## src/rtl/mem_arbiter.sv

```systemverilog
// mem_arbiter: single-port memory arbiter for the pipelined core.
// Multiplexes the instruction-fetch and data ports onto one RAM port.
// Data requests have priority. A running access is never preempted.
// A fetch or data request withdrawn mid-access is drained to completion
// on the RAM side, and no hit is issued for it.
// A per-access timeout forces completion with 32'hBAD1BAD1 and sets a
// sticky err flag.
// Optional feature: define IFETCH_BUF_EN to add a one-entry fetch buffer.
module mem_arbiter #(
    parameter int TIMEOUT = 64
) (
    input  logic        CLK,
    input  logic        nRST,
    // instruction fetch port
    input  logic        iREN,
    input  logic [31:0] iaddr,
    output logic        ihit,
    output logic [31:0] iload,
    // data port
    input  logic        dREN,
    input  logic        dWEN,
    input  logic [31:0] daddr,
    input  logic [31:0] dstore,
    output logic        dhit,
    output logic [31:0] dload,
    // RAM port
    output logic        ramREN,
    output logic        ramWEN,
    output logic [31:0] ramaddr,
    output logic [31:0] ramstore,
    input  logic [31:0] ramload,
    input  logic        ram_rdy,
    // sticky timeout flag
    output logic        err
);

    typedef enum logic [1:0] {
        IDLE  = 2'd0,
        DACC  = 2'd1,
        IACC  = 2'd2,
        DRAIN = 2'd3
    } state_t;

    // Wide enough to hold TIMEOUT-1 for any TIMEOUT >= 1.
    localparam int CW = $clog2(TIMEOUT + 1);

    state_t        state;
    logic [CW-1:0] cnt;

    logic          d_req;
    logic          at_limit;
    logic          acc_done;
    logic [31:0]   load_word;
    logic          dacc_hit;
    logic          iacc_hit;
    logic          buf_hit;
    logic [31:0]   buf_word;

    assign d_req     = dREN | dWEN;
    // A timed-out access completes exactly like a ram_rdy cycle.
    assign at_limit  = (cnt == CW'(TIMEOUT - 1));
    assign acc_done  = ram_rdy | at_limit;
    assign load_word = ram_rdy ? ramload : 32'hBAD1BAD1;

    // Hits are combinational in the completion cycle. A request that was
    // dropped in that same cycle gets no hit.
    assign dacc_hit = (state == DACC) && d_req && acc_done;
    assign iacc_hit = (state == IACC) && iREN && acc_done;

    assign dhit  = dacc_hit;
    assign dload = dacc_hit ? load_word : 32'h0;
    assign ihit  = iacc_hit | buf_hit;
    // buf_hit is never true in IACC, so the two fetch sources cannot collide.
    assign iload = buf_hit  ? buf_word  :
                   iacc_hit ? load_word : 32'h0;

`ifdef IFETCH_BUF_EN
    logic        buf_valid;
    logic [29:0] buf_addr;
    logic [31:0] buf_data;

    assign buf_hit  = iREN && buf_valid && (iaddr[31:2] == buf_addr) && (state != IACC);
    assign buf_word = buf_data;

    // Fetch buffer: refill on every RAM fetch completion, drop on a write to the same word.
    always_ff @(posedge CLK or negedge nRST) begin
        // NOTE: the buffer tag and data are reset along with valid. This keeps
        // the compare free of X, although valid alone would be enough to gate it.
        if (!nRST) begin
            buf_valid <= 1'b0;
            buf_addr  <= 30'h0;
            buf_data  <= 32'h0;
        end else if (iacc_hit) begin
            buf_valid <= 1'b1;
            buf_addr  <= ramaddr[31:2];
            buf_data  <= load_word;
        end else if (ramWEN && acc_done && (state != IDLE) &&
                     (ramaddr[31:2] == buf_addr)) begin
            // Covers both a normal store and a drained one. A drained
            // store may still have reached the RAM.
            buf_valid <= 1'b0;
        end
    end
`else
    assign buf_hit  = 1'b0;
    assign buf_word = 32'h0;
`endif

    // Access FSM. The RAM strobes, address and store data are the entry registers.
    always_ff @(posedge CLK or negedge nRST) begin
        if (!nRST) begin
            state    <= IDLE;
            ramREN   <= 1'b0;
            ramWEN   <= 1'b0;
            ramaddr  <= 32'h0;
            ramstore <= 32'h0;
            cnt      <= '0;
            err      <= 1'b0;
        end else begin
            // NOTE: all state uses non-blocking assignment, so every branch
            // below sees the pre-edge values of state, cnt and the strobes.
            if ((state != IDLE) && at_limit && !ram_rdy)
                err <= 1'b1;

            case (state)
                IDLE: begin
                    if (d_req) begin
                        state    <= DACC;
                        ramREN   <= dREN;
                        ramWEN   <= dWEN;
                        ramaddr  <= daddr;
                        ramstore <= dstore;
                        cnt      <= '0;
                    end else if (iREN && !buf_hit) begin
                        state    <= IACC;
                        ramREN   <= 1'b1;
                        ramWEN   <= 1'b0;
                        ramaddr  <= iaddr;
                        cnt      <= '0;
                    end
                end

                DACC, IACC: begin
                    if (acc_done) begin
                        state  <= IDLE;
                        ramREN <= 1'b0;
                        ramWEN <= 1'b0;
                    end else if ((state == DACC) ? !d_req : !iREN) begin
                        // The requester flushed. The RAM still owns the
                        // access, so keep the latched strobes until it finishes.
                        state <= DRAIN;
                        cnt   <= '0;
                    end else begin
                        cnt <= cnt + CW'(1);
                    end
                end

                DRAIN: begin
                    if (acc_done) begin
                        state  <= IDLE;
                        ramREN <= 1'b0;
                        ramWEN <= 1'b0;
                    end else begin
                        cnt <= cnt + CW'(1);
                    end
                end

                default: begin
                    state  <= IDLE;
                    ramREN <= 1'b0;
                    ramWEN <= 1'b0;
                end
            endcase
        end
    end

endmodule

```

## config.mk

```make
export PLATFORM = asap7
export DESIGN_NAME = mem_arbiter
export DESIGN_NICKNAME = d
export VERILOG_FILES = /design/src/rtl/mem_arbiter.sv
export SDC_FILE = /design/constraint.sdc
export NUM_CORES = 1
export LEC_CHECK = 0
export BUFFER_PORTS_ARGS = -buffer_cell BUFx4_ASAP7_75t_R
export CORE_MARGIN = 2
export CORE_UTILIZATION = 51
export CORNER = BC
export DETAILED_ROUTE_END_ITERATION = 16
export PLACE_DENSITY = 0.92
export SLEW_MARGIN = 20
export SYNTH_ARGS = -nofsm -noshare
export SYNTH_HDL_FRONTEND = slang
export SYNTH_SLANG_ARGS = --single-unit
```

## constraint.sdc

```tcl
# times in ps, capacitances in fF
create_clock -name CLK -period 550 [get_ports CLK]
set_input_delay 82.5 -clock CLK [delete_from_list [all_inputs] [get_ports CLK]]
set_output_delay 82.5 -clock CLK [all_outputs]
set_load 10 [all_outputs]
```

==> impl_metrics.ini, run 1 <==
[drt]
detail_route.first_pass.iterations = 4
routed-via-count = 5910
postRouteAntennaNets = 0
detail_route.drc_violations = 0
detailroute.wirelength.m3_um = 817
routed_wire_length_per_instance_um = 2.29
initialDrtViolationCount = 89
wl_m2_um = 591
route.detailed.vias_per_inst = 6.52
wirelength_um = 2070
wl_m4_um = 447

[critical_path]
worstSetupPathType = in2out
critical-path-slowest-cell = OA31x2_ASAP7_75t_R
cp_top_family = buffers and inverters
path_common_cell = BUFx4_ASAP7_75t_R
cp-end-kind = output port
critPathMaxStageDelay_ps = 40
cp.buffers_inverters = 4
cp_max_fo = 38
critPathArrivalTime_ps = 283
start_kind = primary input
crit_path_cell_trace = BUFx4, INVx1, BUFx3, OA31x2, NOR2x2, OA21x2, BUFx4
critical_path_required_ps = 468

[grt]
grtUsageTotal_pct = 10.6
global_route_wire_length_before_repair_um = 3060
global_route.overflow_total = 0
globalRoutem4Util_pct = 10.5
gr-usage-m2_pct = 18.1
m3_layer_usage_reported_by_global_route_pct = 18.1
grt_max_degree = 77
grt-busiest-layer = M2
grt_pass1_vias = 5630

[layout]
fin_nets = 955
final_layout_size_suffix_gt1_share_pct = 48.9
filler_cell_count = 571
multi_input_area_um2 = 29.3
antenna_cells = 0
final-seq-area_um2 = 28.8
area_growth_pct = 49.6

[die]
initial_utilization_pct = 53.5
placementRows = 40
floorplan.die.width_um = 15.2
die_area_um2 = 232
io-pin-count = 267
dieHeight_um = 15.2
core_area_um2 = 120

[power_and_ir_drop]
power.density_cell_area_mw_per_mm2 = 16000
total_leakage_power_uw = 0.0556
ir_drop_v = 0.00908
p_total_uw = 1540

[clocking]
cts-hold-fix-buffers = 0
ctsRootBufferMaster = BUFx4_ASAP7_75t_R
htree_levels = 3
cts_buf_count = 9
clockBufferDepth = 2
path_clk_slew_ps = 19
post-cts-setup-buffers = 0
insertion_delay_ps = 47
cts_tree = done
post_cts.resized_instances = 0
cts_num_sinks = 76

[yosys]
postSynth.asyncResetShare_pct = 100
synth_area_per_cell_um2 = 0.128
post_synth_and_or_nand_nor_area_fraction_pct = 21.9
postSynthRegisterBits = 76
synth_warnings = 1
dominant_combinational_cell_family_by_area_after_synthesis = compound AO/OA/AOI/OAI gates
post_synth_instance_area_um2 = 64.3
synth_unique_cells = 27
yosys.area_share.adder_pct = 0
xor_xnor_cell_area_share_of_the_yosys_netlist_pct = 0
compound_cell_area_share_of_the_yosys_netlist_pct = 23.7
netlist_instances = 503
dominantRegCellSynth = DFFASRHQNx1_ASAP7_75t_R
synth-seq-area-share_pct = 44.8

[timing]
clock-skew-final_ps = 3.41
achievable_freq_mhz = 2740
setup-tns-final_ps = 0
final_slew_viol_count = 0
finalWorstPathRequiredPeriod_ps = 365
setup-violations-final = 0
final_min_period_over_clock_period_pct = 66.5
rsz0062_at_grt = false
final_hold_viol_count = 0
worst_pin_slew_ps = 231
max_slew_margin_pct = 27.8

[run_status]
status = finished clean

[flow_run]
max_cap_viol_count = 0

[placed_design]
port-buffer-count = 266
detailed_place_hpwl_um = 1690
routabilityCongestion = 0.613

[min_path]
min_path_type = reg2reg
[state kept, by name (all words and copies together) (netlist names)]
register and count:
cnt 7, err 1, ramREN 1, ramWEN 1, ramaddr 32, ramstore 32, state 2
[synthesized netlist by cell type (2+ instances only)]
master / count / area (µm²)
AND2x2_ASAP7_75t_R: 6 / 0.525
AO32x1_ASAP7_75t_R: 2 / 0.233
DFFASRHQNx1_ASAP7_75t_R: 76 / 28.8
NOR2x1_ASAP7_75t_R: 39 / 3.41
NOR2x2_ASAP7_75t_R: 2 / 0.292
INVx1_ASAP7_75t_R: 76 / 3.32
BUFx3_ASAP7_75t_R: 5 / 0.437
BUFx2_ASAP7_75t_R: 30 / 2.19
OR3x1_ASAP7_75t_R: 35 / 3.06
OA21x2_ASAP7_75t_R: 75 / 7.65
AND3x1_ASAP7_75t_R: 33 / 2.89
AO21x1_ASAP7_75t_R: 71 / 6.21
OAI22x1_ASAP7_75t_R: 3 / 0.437
OR2x2_ASAP7_75t_R: 33 / 2.89
NAND2x1_ASAP7_75t_R: 5 / 0.437
[layout make-up]
type                       count  share of cell area, %
inverter                      76                   3.46
clock buffer                  11                   1.38
tie                           76                   3.46
sequential                    76                   30.0
multi-input combinational    314                   30.5
timing repair buffer         268                   28.4
clock inverter                 5                  0.424
tap                           80                   2.43
[worst paths after layout]
kind / startpoint / to / slack [ps] / depth (start not counted)
setup / recovery: ram_rdy / iload[20] / 185 / 7
hold / removal: cnt[6]$_DFFE_PN0P_ / cnt[6]$_DFFE_PN0P_ / 43 / 1
setup reg to reg: state[1]$_DFFE_PN0P_ / ramstore[8]$_DFFE_PN0P_ / 301 / 4
hold reg to reg: cnt[6]$_DFFE_PN0P_ / cnt[6]$_DFFE_PN0P_ / 43 / 1
max in group asynchronous: nRST / state[0]$_DFFE_PN0P_ / 449 / 1
min in group asynchronous: nRST / ramstore[19]$_DFFE_PN0P_ / 56 / 1
[logic make-up after synthesis]
family,Yosys count
AOI/OAI and AO/OA,156
buffers and inverters,112
DFF,76
other,1
and+or+nand+nor,158
[through the flow]
stage,utilization [%],std cells,instance area [µm²],setup WS (ps),hold WS (ps)
global placement,78.6,890,94.4,194,42.9
floorplan,-,578,67.5,234,40.8
CTS,80.0,906,96.2,189,43.3
detailed placement,78.6,890,94.4,189,43.1
finish,80.0,906,96.2,185,43.0
global route,80.0,906,96.2,178,44.7
[cells in the final DEF, fill, tap and decap left out, drive strengths merged]
master     netlist  layout
AND2             6       6
AND3            33      33
AND4             1       1
AO21            72      72
AO221            1       1
AO32             2       2
AOI21            1       1
BUF             36     279
DFFASRHQN       76      76
INV             76      81
NAND2            6       6
NOR2            41      41
OA21            75      75
OA31             1       1
OAI21            1       1
OAI22            3       3
OR2             34      34
OR3             35      35
OR4              1       1
OR5              1       1
TIEHI            1      76
[routing by layer]
| metal | vias up | part of all wire (%) |
|---|---|---|
| M1 | 2200 | - |
| M2 | 2990 | 29 |
| M3 | 560 | 39 |
| M4 | 158 | 22 |
| M5 | 2 | 10 |
| M6 | 0 | 0 |
| M7 | - | 0 |
[report_power, final]
part	switching (µW)	leakage (µW)	internal (µW)
logic	621	0.0454	381
registers	55.8	0.00889	340
clock network	77.1	0.00136	64.7
total	754	0.0556	786
(Power assumes the default switching activity.)
==> run 2, diff against run 1 <==
Settings changed: CORE_UTILIZATION 51 to 47, PLACE_DENSITY 0.92 to 0.86.
Clock period 550 ps to 340 ps, I/O delays scaled along.
==> run 2 against run 1 <==
  * Wire length shrank 2.3%
  * Sequential share of layout area decreased by 0.26 points
  * Global-route usage decreased by 0.92 points
  * Non-clock buffer count is 3 higher
  * Worst hold slack got worse by 24 ps
  * Sequential cell count did not move
  * Critical path depth decreased by 2
  * Combinational power up 61%
  * Final area is 0.86% higher
  * Critical path type is now reg2out
  * Core utilization shrank 6.4 points
  * Count of clock-buffer cells in the layout unchanged
  * Sequential power up 62%
==> impl_metrics.ini, run 2 (synthesized netlist as in run 1, its figures left out) <==
[critical_path]
start_kind = flop
timing.reg2reg.setup_slack_ps = 131
worstSetupPathType = reg2out
critPathArrivalTime_ps = 257
critical_path_required_ps = 289
worstSetupStartpoint = cnt[3]$_DFFE_PN0P_
cp-end-kind = output port
regToRegStartpoint = cnt[3]$_DFFE_PN0P_
r2r.worst_path.cells = 5
reg2reg_to = cnt[0]$_DFFE_PN0P_
cp_max_fo = 19

[clocking]
post-cts-setup-buffers = 0
cts_tree = done
htree_levels = 3
cts-hold-fix-buffers = 0
insertion_delay_ps = 47
clockBufferDepth = 2
path_clk_slew_ps = 20
ctsRootBufferMaster = BUFx4_ASAP7_75t_R
post_cts.resized_instances = 0
cts_num_sinks = 76
cts_buf_count = 9

[min_path]
min_path_type = in2async

[grt]
global_route_wire_length_before_repair_um = 3000
global_route.overflow_total = 0
grt_pass1_vias = 5521
grtUsageTotal_pct = 9.64
grt_max_degree = 77

[layout]
antenna_cells = 0
filler_cell_count = 676
multi_input_area_um2 = 29.3
area_growth_pct = 50.9
final-seq-area_um2 = 28.8
fin_nets = 958
mostFrequentLayoutCells = 275 x BUFx4_ASAP7_75t_R, 76 x INVx1_ASAP7_75t_R, 76 x DFFASRHQNx1_ASAP7_75t_R, 76 x TIEHIx1_ASAP7_75t_R, 75 x OA21x2_ASAP7_75t_R
biggestRegsByFlops = ramaddr (32), ramstore (32), cnt (7)
layout.cells.most_common = BUFx4_ASAP7_75t_R
final_layout_size_suffix_gt1_share_pct = 49.1
final_core_util_pct = 73.7

[placed_design]
port-buffer-count = 266
routabilityCongestion = 0.619
detailed_place_hpwl_um = 1670
place_worst_setup_slack_ps = 57.6

[drt]
routed-via-count = 5869
wirelength_um = 2030
initialDrtViolationCount = 147
postRouteAntennaNets = 0
routed_wire_length_per_instance_um = 2.22
route.detailed.vias_per_inst = 6.43
detail_route.first_pass.iterations = 4
detail_route.drc_violations = 0

[flow_run]
max_cap_viol_count = 0

[timing]
finalWorstPathRequiredPeriod_ps = 308
final_hold_viol_count = 0
setup-violations-final = 0
final_min_period_over_clock_period_pct = 90.7
achievable_freq_mhz = 3240
setup-tns-final_ps = 0
finalHoldWorstSlack_ps = 19.2
max_slew_margin_pct = 47.9
rsz0062_at_grt = false
final_slew_viol_count = 0
clock-skew-final_ps = 3.50
finalWorstSetupSlack_ps = 31.8
worst_pin_slew_ps = 167

[die]
dieHeight_um = 15.7
placementRows = 42
initial_utilization_pct = 48.8
io-pin-count = 267
core_area_um2 = 132
die_area_um2 = 246
floorplan.die.width_um = 15.7

[power_and_ir_drop]
ir_drop_v = 0.00790
total_leakage_power_uw = 0.0561
power.density_cell_area_mw_per_mm2 = 25700

[run_status]
status = finished clean
[run 2: changes by cell type in the layout (fill, tap and decap cells not counted)]
| cell | change |
|---|---|
| BUFx12_ASAP7_75t_R | +1 |
| BUFx3_ASAP7_75t_R | +1 |
| BUFx6f_ASAP7_75t_R | +2 |
| BUFx8_ASAP7_75t_R | -1 |
| CKINVDCx5p33_ASAP7_75t_R | +1 |
| INVx3_ASAP7_75t_R | -1 |
| INVx4_ASAP7_75t_R | -2 |
| INVx5_ASAP7_75t_R | +2 |
[run 2: area by class of cell]
type | count | area share [%]
Multi-Input combinational cell | 314 | 30.2
Sequential cell | 76 | 29.7
Timing Repair Buffer | 271 | 28.6
Inverter | 76 | 3.43
Tie cell | 76 | 3.43
Tap cell | 84 | 2.53
Clock buffer | 11 | 1.43
Clock inverter | 5 | 0.706
[run 2: critical path, cell delays in order (launching register included)]
cell and delay (ps):
DFFASRHQNx1_ASAP7_75t_R 57, OR5x1_ASAP7_75t_R 44, OA31x2_ASAP7_75t_R 29, NOR2x2_ASAP7_75t_R 28, OA21x2_ASAP7_75t_R 22, BUFx4_ASAP7_75t_R 25
[run 2: stage by stage]
stage / instance area (µm²) / total power, µW / instances
floorplan: 67.5 / 1830 / 578
global placement: 94.9 / 2250 / 897
detailed placement: 94.9 / 2270 / 897
CTS: 97.0 / 2510 / 913
global route: 97.0 / 2560 / 913
finish: 97.0 / 2490 / 913
[run 2: how the worst max path moves through the flow]
stage                     cells past startpoint   endpoint
after floorplan                               6  dload[15]
after global placement                        6  dload[13]
after detailed placement                      6  dload[15]
after CTS                                     5  dload[15]
after global routing                          5  dload[15]
final                                         5  dload[15]
[run 2: routing by layer]
metal | global-route usage [%] | wire length [µm] | up-vias | part of all wire (%)
M6 | 0 | 0 | 0 | 0
M7 | 0 | 0 | - | 0
M1 | - | - | 2206 | -
M4 | 8.89 | 420 | 148 | 21
M3 | 16.4 | 805 | 534 | 40
M2 | 17.3 | 601 | 2981 | 30
M5 | 5.66 | 198 | 0 | 9.8
[run 2: power breakdown]
group          switching [µW]  internal, µW  total, µW  leakage, µW
Sequential               90.5           550        641      0.00889
Combinational            1000           610       1610       0.0457
Clock                     129           114        242      0.00151
==> run 3, diff against run 2 <==
Settings changed: CORE_UTILIZATION 47 to 48, CTS_BUF_LIST set to BUFx4_ASAP7_75t_R, PLACE_DENSITY 0.86 to 0.87.
==> run 3 against run 2 <==
  * Register-to-register slack worse by 11 ps
  * Fmax down 0.31%
  * Power down 1.6%
  * Critical path depth unchanged
  * Via count up 1.1%
  * Core utilization up 0.22 points
  * Sequential share of layout area up 0.19 points
  * Worst hold slack worse by 6.1 ps
==> impl_metrics.ini, run 3 (synthesized netlist as in run 1, its figures left out) <==
[layout]
biggestRegsByFlops = ramaddr (32), ramstore (32), cnt (7)
final_core_util_pct = 73.9
filler_cell_count = 693
multi_input_area_um2 = 29.3
final-seq-area_um2 = 28.8
area_growth_pct = 50.0
fin_nets = 958
final_layout_size_suffix_gt1_share_pct = 49.1
antenna_cells = 0
mostFrequentLayoutCells = 275 x BUFx4_ASAP7_75t_R, 76 x INVx1_ASAP7_75t_R, 76 x DFFASRHQNx1_ASAP7_75t_R, 76 x TIEHIx1_ASAP7_75t_R, 75 x OA21x2_ASAP7_75t_R
layout.cells.most_common = BUFx4_ASAP7_75t_R

[clocking]
cts-hold-fix-buffers = 0
htree_levels = 3
cts_buf_count = 9
insertion_delay_ps = 47
post-cts-setup-buffers = 0
post_cts.resized_instances = 0
ctsRootBufferMaster = BUFx4_ASAP7_75t_R
cts_tree = done
cts_num_sinks = 76
path_clk_slew_ps = 20
clockBufferDepth = 2

[drt]
detail_route.drc_violations = 0
route.detailed.vias_per_inst = 6.50
wirelength_um = 2030
detail_route.first_pass.iterations = 4
routed-via-count = 5936
postRouteAntennaNets = 0
routed_wire_length_per_instance_um = 2.22
initialDrtViolationCount = 184

[die]
die_area_um2 = 242
io-pin-count = 267
initial_utilization_pct = 49.3
placementRows = 42
floorplan.die.width_um = 15.6
core_area_um2 = 130
dieHeight_um = 15.6

[critical_path]
crit_path_cell_trace = OR5x1, OA31x2, NOR2x2, OA21x2, BUFx4
critPathMaxStageDelay_ps = 56
worstSetupPathType = reg2out
cp-end-kind = output port
critPathArrivalTime_ps = 258
start_kind = flop
critical-path-slowest-cell = DFFASRHQNx1_ASAP7_75t_R
critical_path_required_ps = 289
cp_max_fo = 19
r2r.worst_path.cells = 5

[grt]
grtUsageTotal_pct = 9.91
global_route_wire_length_before_repair_um = 3060
global_route.overflow_total = 0
grt_max_degree = 77
grt_pass1_vias = 5629

[timing]
setup-tns-final_ps = 0
setup-violations-final = 0
worst_pin_slew_ps = 174
final_min_period_over_clock_period_pct = 90.9
max_slew_margin_pct = 45.7
final_slew_viol_count = 0
clock-skew-final_ps = 3.16
finalWorstSetupSlack_ps = 30.8
final_hold_viol_count = 0
achievable_freq_mhz = 3230
finalHoldWorstSlack_ps = 13.1
rsz0062_at_grt = false
finalWorstPathRequiredPeriod_ps = 309

[min_path]
min_path_type = in2async

[power_and_ir_drop]
total_leakage_power_uw = 0.0557
ir_drop_v = 0.00865
power.density_cell_area_mw_per_mm2 = 25500

[placed_design]
place_worst_setup_slack_ps = 43.8
detailed_place_hpwl_um = 1680
routabilityCongestion = 0.638
port-buffer-count = 266

[flow_run]
max_cap_viol_count = 0

[run_status]
status = finished clean
[run 3: cell count changes in the layout (fill, tap and decap cells not counted), sizes merged]
cell     previous run  this run
INV                80        83
CKINVDC             1         0
BUF               282       280
[run 3: area by class of cell]
type	count	area share (%)
Multi-Input combinational cell	314	30.4
Sequential cell	76	29.9
Timing Repair Buffer	271	28.7
Inverter	76	3.45
Tie cell	76	3.45
Tap cell	84	2.54
Clock buffer	9	0.953
Clock inverter	7	0.620
[run 3: path summary, 6_finish.rpt]
path                                            from                       end  slack [ps]
worst max-delay path              cnt[3]$_DFFE_PN0P_                 iload[25]          31
worst min-delay path                            nRST  ramstore[22]$_DFFE_PN0P_          13
worst max register to register  state[0]$_DFFE_PN0P_        ramWEN$_DFFE_PN0P_         120
worst min register to register    cnt[6]$_DFFE_PN0P_        cnt[6]$_DFFE_PN0P_          43
max in group asynchronous                       nRST   ramaddr[18]$_DFFE_PN0P_         272
min in group CLK                          dstore[22]  ramstore[22]$_DFFE_PN0P_          19
[run 3: worst max-delay path: cells and delay by family, from the launching register on]
family / cells / cell delay [ps]
AOI/OAI and AO/OA: 2 / 51
buffers and inverters: 1 / 25
DFF: 1 / 56
and+or+nand+nor: 2 / 71
[run 3: per-stage QoR]
| stage | cells | instance area [µm²] | power (µW) |
|---|---|---|---|
| floorplan | 578 | 67.5 | 1830 |
| CTS | 913 | 96.4 | 2470 |
| finish | 913 | 96.4 | 2450 |
| detailed placement | 897 | 94.9 | 2260 |
| global placement | 897 | 94.9 | 2250 |
| global route | 913 | 96.4 | 2530 |
[run 3: layer usage]
| layer | up-vias | GRT usage [%] | routed length [µm] |
|---|---|---|---|
| M1 | 2206 | - | - |
| M2 | 3039 | 18.1 | 605 |
| M3 | 557 | 17.3 | 837 |
| M4 | 132 | 9.64 | 432 |
| M5 | 2 | 4.50 | 151 |
| M6 | 0 | 0 | 0 |
| M7 | - | 0 | 0 |
[run 3: power by group]
| part | leakage [µW] | switching (µW) | internal (µW) |
|---|---|---|---|
| clock | 0.00113 | 129 | 76.3 |
| combinational | 0.0457 | 1000 | 609 |
| sequential | 0.00889 | 89.3 | 550 |
| total | 0.0557 | 1220 | 1240 |
